===== config.mk =====
export PLATFORM = ihp-sg13g2
export DESIGN_NAME = full_subtractor_df
export DESIGN_NICKNAME = d
export VERILOG_FILES = /design/src/rtl/full_subtractor_df.sv
export SDC_FILE = /design/constraint.sdc
export NUM_CORES = 1
export LEC_CHECK = 0
export BUFFER_PORTS_ARGS = -buffer_cell sg13g2_buf_2
export CORE_AREA = 18 18 81 84
export CTS_CLUSTER_DIAMETER = 60
export DETAILED_ROUTE_END_ITERATION = 10
export DIE_AREA = 0 0 99 102
export PLACE_DENSITY = 0.48
export SYNTH_ARGS = -nofsm -noshare
export SYNTH_HDL_FRONTEND = slang
export SYNTH_SLANG_ARGS = --single-unit

===== constraint.sdc =====
create_clock -name clk -period 2 [get_ports clk]
set_input_delay 0.2 -clock clk [delete_from_list [all_inputs] [get_ports clk]]
set_output_delay 0.2 -clock clk [all_outputs]
set_load 0.02 [all_outputs]

===== src/rtl/full_subtractor_df.sv =====
// 1-bit dataflow full subtractor (A - B - Bin) with a registered result copy
// and a saturating count of clock edges that saw a borrow-out.
module full_subtractor_df #(
    parameter int unsigned CNT_W = 8
) (
    input  logic             clk,
    input  logic             rst,
    input  logic             A,
    input  logic             B,
    input  logic             Bin,
    output logic             Diff,
    output logic             Bout,
    output logic             Diff_q,
    output logic             Bout_q,
    output logic [CNT_W-1:0] borrow_cnt
);

    localparam logic [CNT_W-1:0] CNT_MAX = {CNT_W{1'b1}};

    // Zero-latency outputs for the ripple-borrow chain.
    assign Diff = A ^ B ^ Bin;
    assign Bout = (~A & B) | (~(A ^ B) & Bin);

    // Registered view; reset takes priority over counting on the same edge.
    always_ff @(posedge clk) begin
        if (rst) begin
            Diff_q     <= 1'b0;
            Bout_q     <= 1'b0;
            borrow_cnt <= '0;
        end else begin
            Diff_q <= Diff;
            Bout_q <= Bout;
            if (Bout && (borrow_cnt != CNT_MAX)) begin
                borrow_cnt <= borrow_cnt + CNT_W'(1);
            end
        end
    end

endmodule


==> run_results.csv, run 1 <==
group,metric,value,unit
clock_network,cts_num_sinks,10,
global_routing,grt-busiest-layer,"Metal2",
timing,pins_over_their_fanout_limit,0,
drt,wire_per_inst,23.2,um
worst_setup_path,critPathLaunchType,"primary input",
global_routing,grt_pass1_vias,537,
global_routing,use_metal4,0,%
synthesis,ys_types,23,
floorplanning,die-height,102,um
hold_path,min_delay_path_depth,2,
timing,timing_worst_slew_pin_value,323,ps
layout,fin_nets,90,
hold_path,min_to,"Diff_q",
synthesis,synth.cells.most_frequent,"sg13g2_dfrbpq_1, sg13g2_nor3_1, sg13g2_a21oi_1, sg13g2_and3_1, sg13g2_nand4_1",
drt,drtPass1Iterations,4,
timing,setup_violating_endpoint_count_in_the_final_report,0,
floorplanning,die-area,10100,um2
hold_path,min-delay-start,"rst",
global_routing,number_of_antenna_violations_at_the_first_check_in_global_routing,0,
synthesis,yosysWarningCount,1,
worst_setup_path,timing.critical_path.mode_cell,"sg13g2_buf_2",
global_routing,grt_pass1_wl,3260,um
synthesis,synthMostInstantiatedCell,"sg13g2_dfrbpq_1",
clock_network,postCtsHoldBufs,0,
floorplanning,io-pin-count,17,
clock_network,cts.htree.levels,1,
global_routing,metal2_use_gr,7.38,%
layout,finalCoreUtilization,29.5,%
worst_setup_path,worst_setup_path_end_kind,"output port",
placed_design,dp_hpwl,1520,um
drt,via_count,499,
synthesis,syn-mean-instance-area,17.2,um2
worst_setup_path,largest_fanout_on_the_critical_path,8,
worst_setup_path,r2r_cells,3,
drt,finalWirelength,1930,um
clock_network,post_cts.resized_instances,0,
worst_setup_path,worst_path_max_delay_cell,"sg13g2_o21ai_1",
status,run_status,"finished clean",
worst_setup_path,path_cells,"buf_2 > nor2_2 > o21ai_1 > buf_2 > buf_2",
timing,period_share,55.5,%
clock_network,number_of_buffers_inserted_during_clock_tree_synthesis,3,
power_and_ir_drop,powerDensity,333,nW/um2
timing,fmax,0.900,GHz
floorplanning,floorplan.tapcells,0,
worst_setup_path,arrival,910,ps
timing,worst_slew_margin_rel,87.1,%
clock_network,cts-root-buf,"sg13g2_buf_2",
synthesis,yosysSeqAreaShare,51.7,%
clock_network,cts.repair_timing.setup_buffer_count,0,
synthesis,library_cell_with_the_largest_summed_area_after_synthesis,"sg13g2_dfrbpq_1",
floorplanning,die_width,99,um
worst_setup_path,r2r_setup_slack,1090,ps
timing,final-hold-violation-count,0,
global_routing,grt_start_max_net_pins,9,
synthesis,synth-seq-cells,10,
clock_network,clkTransAtPathRegs,60,ps
timing,finClkSkew,7.53,ps
synthesis,yosys_most_used_dff,"sg13g2_dfrbpq_1",
synthesis,netlist_instances,55,
synthesis,synth.top_cell.area_share,51.7,%
timing,setup_repair_after_global_routing_missed_its_margin,"false",
layout,layout-drive-gt1-share,26.5,%
flow_run,maximum_capacitance_violations,0,
timing,fin_ws,889,ps
worst_setup_path,timing.critical_path.slowest_cell_delay,270,ps
placed_design,place_congestion,0.483,
clock_network,tritoncts,"built",
floorplanning,starting_density_of_the_core,23.6,%
global_routing,global_route.usage.total,2.98,%
clock_network,clock_latency,170,ps
synthesis,syn-cell-area,947,um2
drt,drtAntennaViolNets,0,
floorplanning,std_cell_rows,17,
timing,finalCriticalPeriod,1110,ps
worst_setup_path,reg2reg_to,"borrow_cnt[4]",
layout,syn_to_final_growth,25.1,%
timing,finalSetupTns,0,ps
placed_design,portBuffers,16,
drt,drtIter0Drc,28,
layout,num_antenna_cells,0,
global_routing,overflow,0,
power_and_ir_drop,power.ir.vdd_worst,1.20,mV
placed_design,preCtsSetupSlack,795,ps
drt,avgViaCountPerCell,6.01,
drt,route.detailed.drc,0,
worst_setup_path,worst_r2r_startpoint,"borrow_cnt[3]",
power_and_ir_drop,power.leakage,178,nW
power_and_ir_drop,report.power.total,0.394,mW
synthesis,synth_top_cells_by_area,"sg13g2_dfrbpq_1, sg13g2_and3_1, sg13g2_nor3_1",
floorplanning,core_area,4010,um2
worst_setup_path,timing.critical_path.required,1800,ps
global_routing,groute.layer.metal3.usage,4.79,%
clock_network,clockBufferDepth,2,
timing,final-max-slew-violation-count,0,
hold_path,holdCritPathClass,"in -> reg",
worst_setup_path,worst-setup-path-type,"in -> out",
-- where the power goes --
part / internal (mW) / switching (mW)
clock: 0.0299 / 0.0438
sequential: 0.277 / 0.00387
combinational: 0.0155 / 0.0235
total: 0.323 / 0.0712
-- sequential cells by signal, indices dropped and copies added, names as in the netlist --
register,count
borrow_cnt,8
Bout_q,1
Diff_q,1
-- cell families (layout without fill, tap and decap cells) --
| logic type | Yosys count | in the layout | synth area share (%) |
|---|---|---|---|
| and+or+nand+nor | 30 | 30 | 31.8 |
| buffers and inverters | 4 | 23 | 2.87 |
| AOI/OAI and AO/OA | 7 | 7 | 7.85 |
| DFF | 10 | 10 | 51.7 |
| other | 1 | 10 | 0.766 |
| xor gates and xnor gates | 2 | 2 | 3.07 |
| muxes | 1 | 1 | 1.92 |
-- worst max-delay path, delay by kind of cell --
kind,cells,cell delay [ps]
AO/OA/AOI/OAI,1,270
buffers and inverters,3,400
AND/OR/NAND/NOR,1,40
-- cell usage in the layout (no fill, tap or decap) --
| cell | instances |
|---|---|
| sg13g2_buf_2 | 20 |
| sg13g2_dfrbpq_1 | 10 |
| sg13g2_tiehi | 10 |
| sg13g2_nor3_1 | 5 |
| sg13g2_nand4_1 | 4 |
| sg13g2_and3_1 | 4 |
| sg13g2_a21oi_1 | 4 |
| sg13g2_nor2b_1 | 3 |
| sg13g2_nor2_1 | 3 |
| sg13g2_and2_1 | 3 |
| sg13g2_xnor2_1 | 2 |
| sg13g2_nand2_1 | 2 |
| sg13g2_inv_1 | 2 |
| sg13g2_a221oi_1 | 2 |
| sg13g2_nor2_2 | 1 |
| sg13g2_o21ai_1 | 1 |
| sg13g2_and4_1 | 1 |
| sg13g2_mux2_1 | 1 |
| sg13g2_nand2b_1 | 1 |
| sg13g2_nor3_2 | 1 |
| sg13g2_nor4_1 | 1 |
| sg13g2_nand3_1 | 1 |
| sg13g2_buf_1 | 1 |
-- metrics by stage --
| step | std cells | hold WS (ps) | cell area (um2) |
|---|---|---|---|
| after floorplan | 64 | 350 | 1010 |
| after global placement | 80 | 322 | 1160 |
| after CTS | 83 | 178 | 1180 |
| after global routing | 83 | 188 | 1180 |
| final | 83 | 185 | 1180 |
| after detailed placement | 80 | 326 | 1160 |
-- worst max path at each step --
stage	cells past startpoint	end	start	slack, ps
floorplan	5	borrow_cnt[1]	B	1110
global placement	6	borrow_cnt[4]	B	820
detailed placement	6	borrow_cnt[4]	B	800
CTS	5	Bout	B	910
global route	5	Bout	B	840
finish	5	Bout	B	890
-- per-layer routing --
| metal | wire length, um | vias up |
|---|---|---|
| Metal3 | 880 | 12 |
| Metal2 | 987 | 235 |
| Metal5 | 0 | - |
| Metal1 | - | 252 |
| Metal4 | 57 | 0 |
-- layout make-up --
type | count | area (um2)
Clock buffer | 3 | 27.2
Fill cell | 284 | 2830
Inverter | 2 | 10.9
Multi-Input combinational cell | 40 | 423
Sequential cell | 10 | 490
Tie cell | 10 | 72.6
Timing Repair Buffer | 18 | 161
Note: power is estimated with default switching activity, not from simulation.
==> run 2, diff against run 1 <==
- ABC_AREA: default -> 1
- PLACE_DENSITY: 0.48 -> 0.49
- clock period: 2 -> 1.1 ns (I/O delays scaled with it)
==> run 2 against run 1 <==
Compared with the run above: via count down 2.8%; synthesized cell count up 16%; non-clock buffer count is 7 higher; critical path type is now reg -> reg; wire length fell by 4.0%; sequential power grew 81%; global-route usage hardly changed; largest cell class unchanged; hold slack lost 65 ps.
==> run_results.csv, run 2 <==
group,metric,value,unit
synthesis,synthMostInstantiatedCell,"sg13g2_nand2_1",
clock_network,clock_latency,160,ps
floorplanning,core_area,4010,um2
timing,worst_slew_margin_rel,91.4,%
layout,layout-drive-gt1-share,26.0,%
drt,drtIter0Drc,49,
layout,mostFrequentLayoutCell,"sg13g2_buf_2",
timing,finalCriticalPeriod,1030,ps
layout,most-common-layout-cells,"sg13g2_buf_2, sg13g2_tiehi, sg13g2_nand2_1",
synthesis,syn-cell-area,971,um2
worst_setup_path,critPathBufInv,1,
worst_setup_path,r2r_setup_slack,70,ps
floorplanning,die_width,99,um
worst_setup_path,arrival,1070,ps
clock_network,cts-root-buf,"sg13g2_buf_2",
worst_setup_path,worst_setup_path_end_kind,"flip-flop",
synthesis,netlist_instances,64,
floorplanning,std_cell_rows,17,
synthesis,library_cell_with_the_largest_summed_area_after_synthesis,"sg13g2_dfrbpq_1",
placed_design,dp_hpwl,1510,um
clock_network,number_of_buffers_inserted_during_clock_tree_synthesis,3,
clock_network,postCtsHoldBufs,0,
timing,fmax,0.968,GHz
placed_design,place_congestion,0.491,
flow_run,maximum_capacitance_violations,0,
timing,period_share,93.9,%
placed_design,portBuffers,16,
worst_setup_path,critical_path.top_delay_family,"simple AND/OR/NAND/NOR gates",
power_and_ir_drop,power.leakage,171,nW
global_routing,overflow,0,
synthesis,yosys_most_used_dff,"sg13g2_dfrbpq_1",
layout,num_antenna_cells,0,
global_routing,grt_start_max_net_pins,8,
worst_setup_path,timing.critical_path.required,1140,ps
global_routing,global_route.usage.total,2.94,%
floorplanning,die-area,10100,um2
status,run_status,"finished clean",
drt,drtPass1Iterations,2,
floorplanning,floorplan.tapcells,0,
power_and_ir_drop,powerDensity,561,nW/um2
hold_path,holdCritPathClass,"in -> reg",
clock_network,clockBufferDepth,2,
global_routing,grt_pass1_vias,519,
hold_path,min_to,"borrow_cnt[2]",
synthesis,ys_types,18,
hold_path,min_delay_path_depth,2,
synthesis,synth.cells.most_frequent,"sg13g2_nand2_1, sg13g2_dfrbpq_1, sg13g2_a21oi_1, sg13g2_nor2_1, sg13g2_nand3_1",
worst_setup_path,worst_r2r_startpoint,"borrow_cnt[0]",
synthesis,synth.top_cell.area_share,50.5,%
layout,top_register,"borrow_cnt",
floorplanning,io-pin-count,17,
power_and_ir_drop,power.ir.vdd_worst,2.34,mV
layout,largest_reg_flops,8,
layout,syn_to_final_growth,31.0,%
clock_network,cts.htree.levels,1,
worst_setup_path,timing.critical_path.slowest_cell_delay,200,ps
timing,timing_worst_slew_pin_value,217,ps
floorplanning,die-height,102,um
clock_network,cts_num_sinks,10,
layout,fin_nets,107,
timing,setup_repair_after_global_routing_missed_its_margin,"true",
timing,setup_violating_endpoint_count_in_the_final_report,0,
drt,finalWirelength,1850,um
drt,avgViaCountPerCell,4.85,
worst_setup_path,reg2reg_to,"borrow_cnt[0]",
synthesis,syn-mean-instance-area,15.2,um2
power_and_ir_drop,report.power.total,0.714,mW
worst_setup_path,critPathLaunchType,"flip-flop",
timing,finClkSkew,2.59,ps
hold_path,min-delay-start,"rst",
global_routing,grt_pass1_wl,3090,um
drt,wire_per_inst,18.5,um
layout,layout_top_registers,"borrow_cnt: 8 flops, Bout_q: 1 flops, Diff_q: 1 flops",
worst_setup_path,path_cells,"nand3_1 > nor3_2 > nand4_1 > buf_2 > nand2_1 > nand2_2 > a21oi_2",
global_routing,number_of_antenna_violations_at_the_first_check_in_global_routing,0,
timing,pins_over_their_fanout_limit,0,
timing,final-hold-violation-count,0,
synthesis,synth-seq-cells,10,
synthesis,yosysSeqAreaShare,50.5,%
timing,timing.hold.ws,120,ps
synthesis,synth_top_cells_by_area,"sg13g2_dfrbpq_1, sg13g2_nand2_1, sg13g2_a21oi_1",
synthesis,yosysWarningCount,1,
timing,final-max-slew-violation-count,0,
clock_network,tritoncts,"built",
worst_setup_path,largest_fanout_on_the_critical_path,4,
placed_design,place_inst,94,
worst_setup_path,worst_path_max_delay_cell,"sg13g2_dfrbpq_2",
worst_setup_path,r2r_cells,7,
drt,drtAntennaViolNets,0,
drt,route.detailed.drc,0,
clock_network,clkTransAtPathRegs,60,ps
worst_setup_path,worst-setup-path-type,"reg -> reg",
floorplanning,starting_density_of_the_core,24.2,%
layout,final_cells,100,
layout,fill_cells,294,
drt,via_count,485,
[run 2: layout make-up]
class	instances	area, um2	share of cell area [%]
Clock buffer	3	27.2	2.14
Sequential cell	10	492	38.7
Multi-Input combinational cell	46	434	34.1
Inverter	6	34.5	2.71
Timing Repair Buffer	25	212	16.7
Tie cell	10	72.6	5.71
[run 2: cells by family (layout without fill, tap and decap cells)]
kind of cell,Yosys count,count (layout),synth area share (%)
simple gates,31,31,26.5
compound gates,10,10,9.72
flops,10,10,50.5
buf+inv,7,34,5.05
xor+xnor,5,5,7.48
other cells,1,10,0.748
[run 2: worst max-delay path by stage]
stage / start / to / slack (ps) / cells after the start
2_1_floorplan: borrow_cnt[1] / borrow_cnt[5] / 30 / 7
3_3_place_gp: borrow_cnt[0] / borrow_cnt[0] / 150 / 7
3_5_place_dp: borrow_cnt[0] / borrow_cnt[0] / 80 / 7
4_1_cts: borrow_cnt[0] / borrow_cnt[0] / 50 / 7
5_1_grt: borrow_cnt[2] / borrow_cnt[1] / -20 / 7
6_report: borrow_cnt[0] / borrow_cnt[0] / 70 / 7
[run 2: routing by layer]
layer	share of wire [%]	up-vias	routed length [um]	global-route usage [%]
Metal5	0	-	0	0
Metal4	1.0	0	19	0
Metal3	47	4	866	4.57
Metal2	52	202	962	7.48
Metal1	-	279	-	-
[run 2: where the power goes]
group,switching (mW),total (mW),internal [mW]
clock,0.0706,0.125,0.0542
combinational,0.0512,0.0809,0.0297
sequential,0.00306,0.508,0.505
[run 2: timing repair]
| item | CTS | global route |
|---|---|---|
| setup buffers | 0 | 4 |
| resized for setup | 0 | 4 |
| setup endpoints to repair | 0 | 5 |
[run 2: metrics by stage]
step                      utilization, %  area [um2]  setup slack (ps)  TNS (ps)
after floorplan                        -        1040              33.6         0
after global placement              30.2        1210               145         0
after detailed placement            30.2        1210              78.7         0
after CTS                           30.9        1240              46.4         0
after global routing                31.7        1270             -23.3     -45.8
final                               31.7        1270              67.2         0
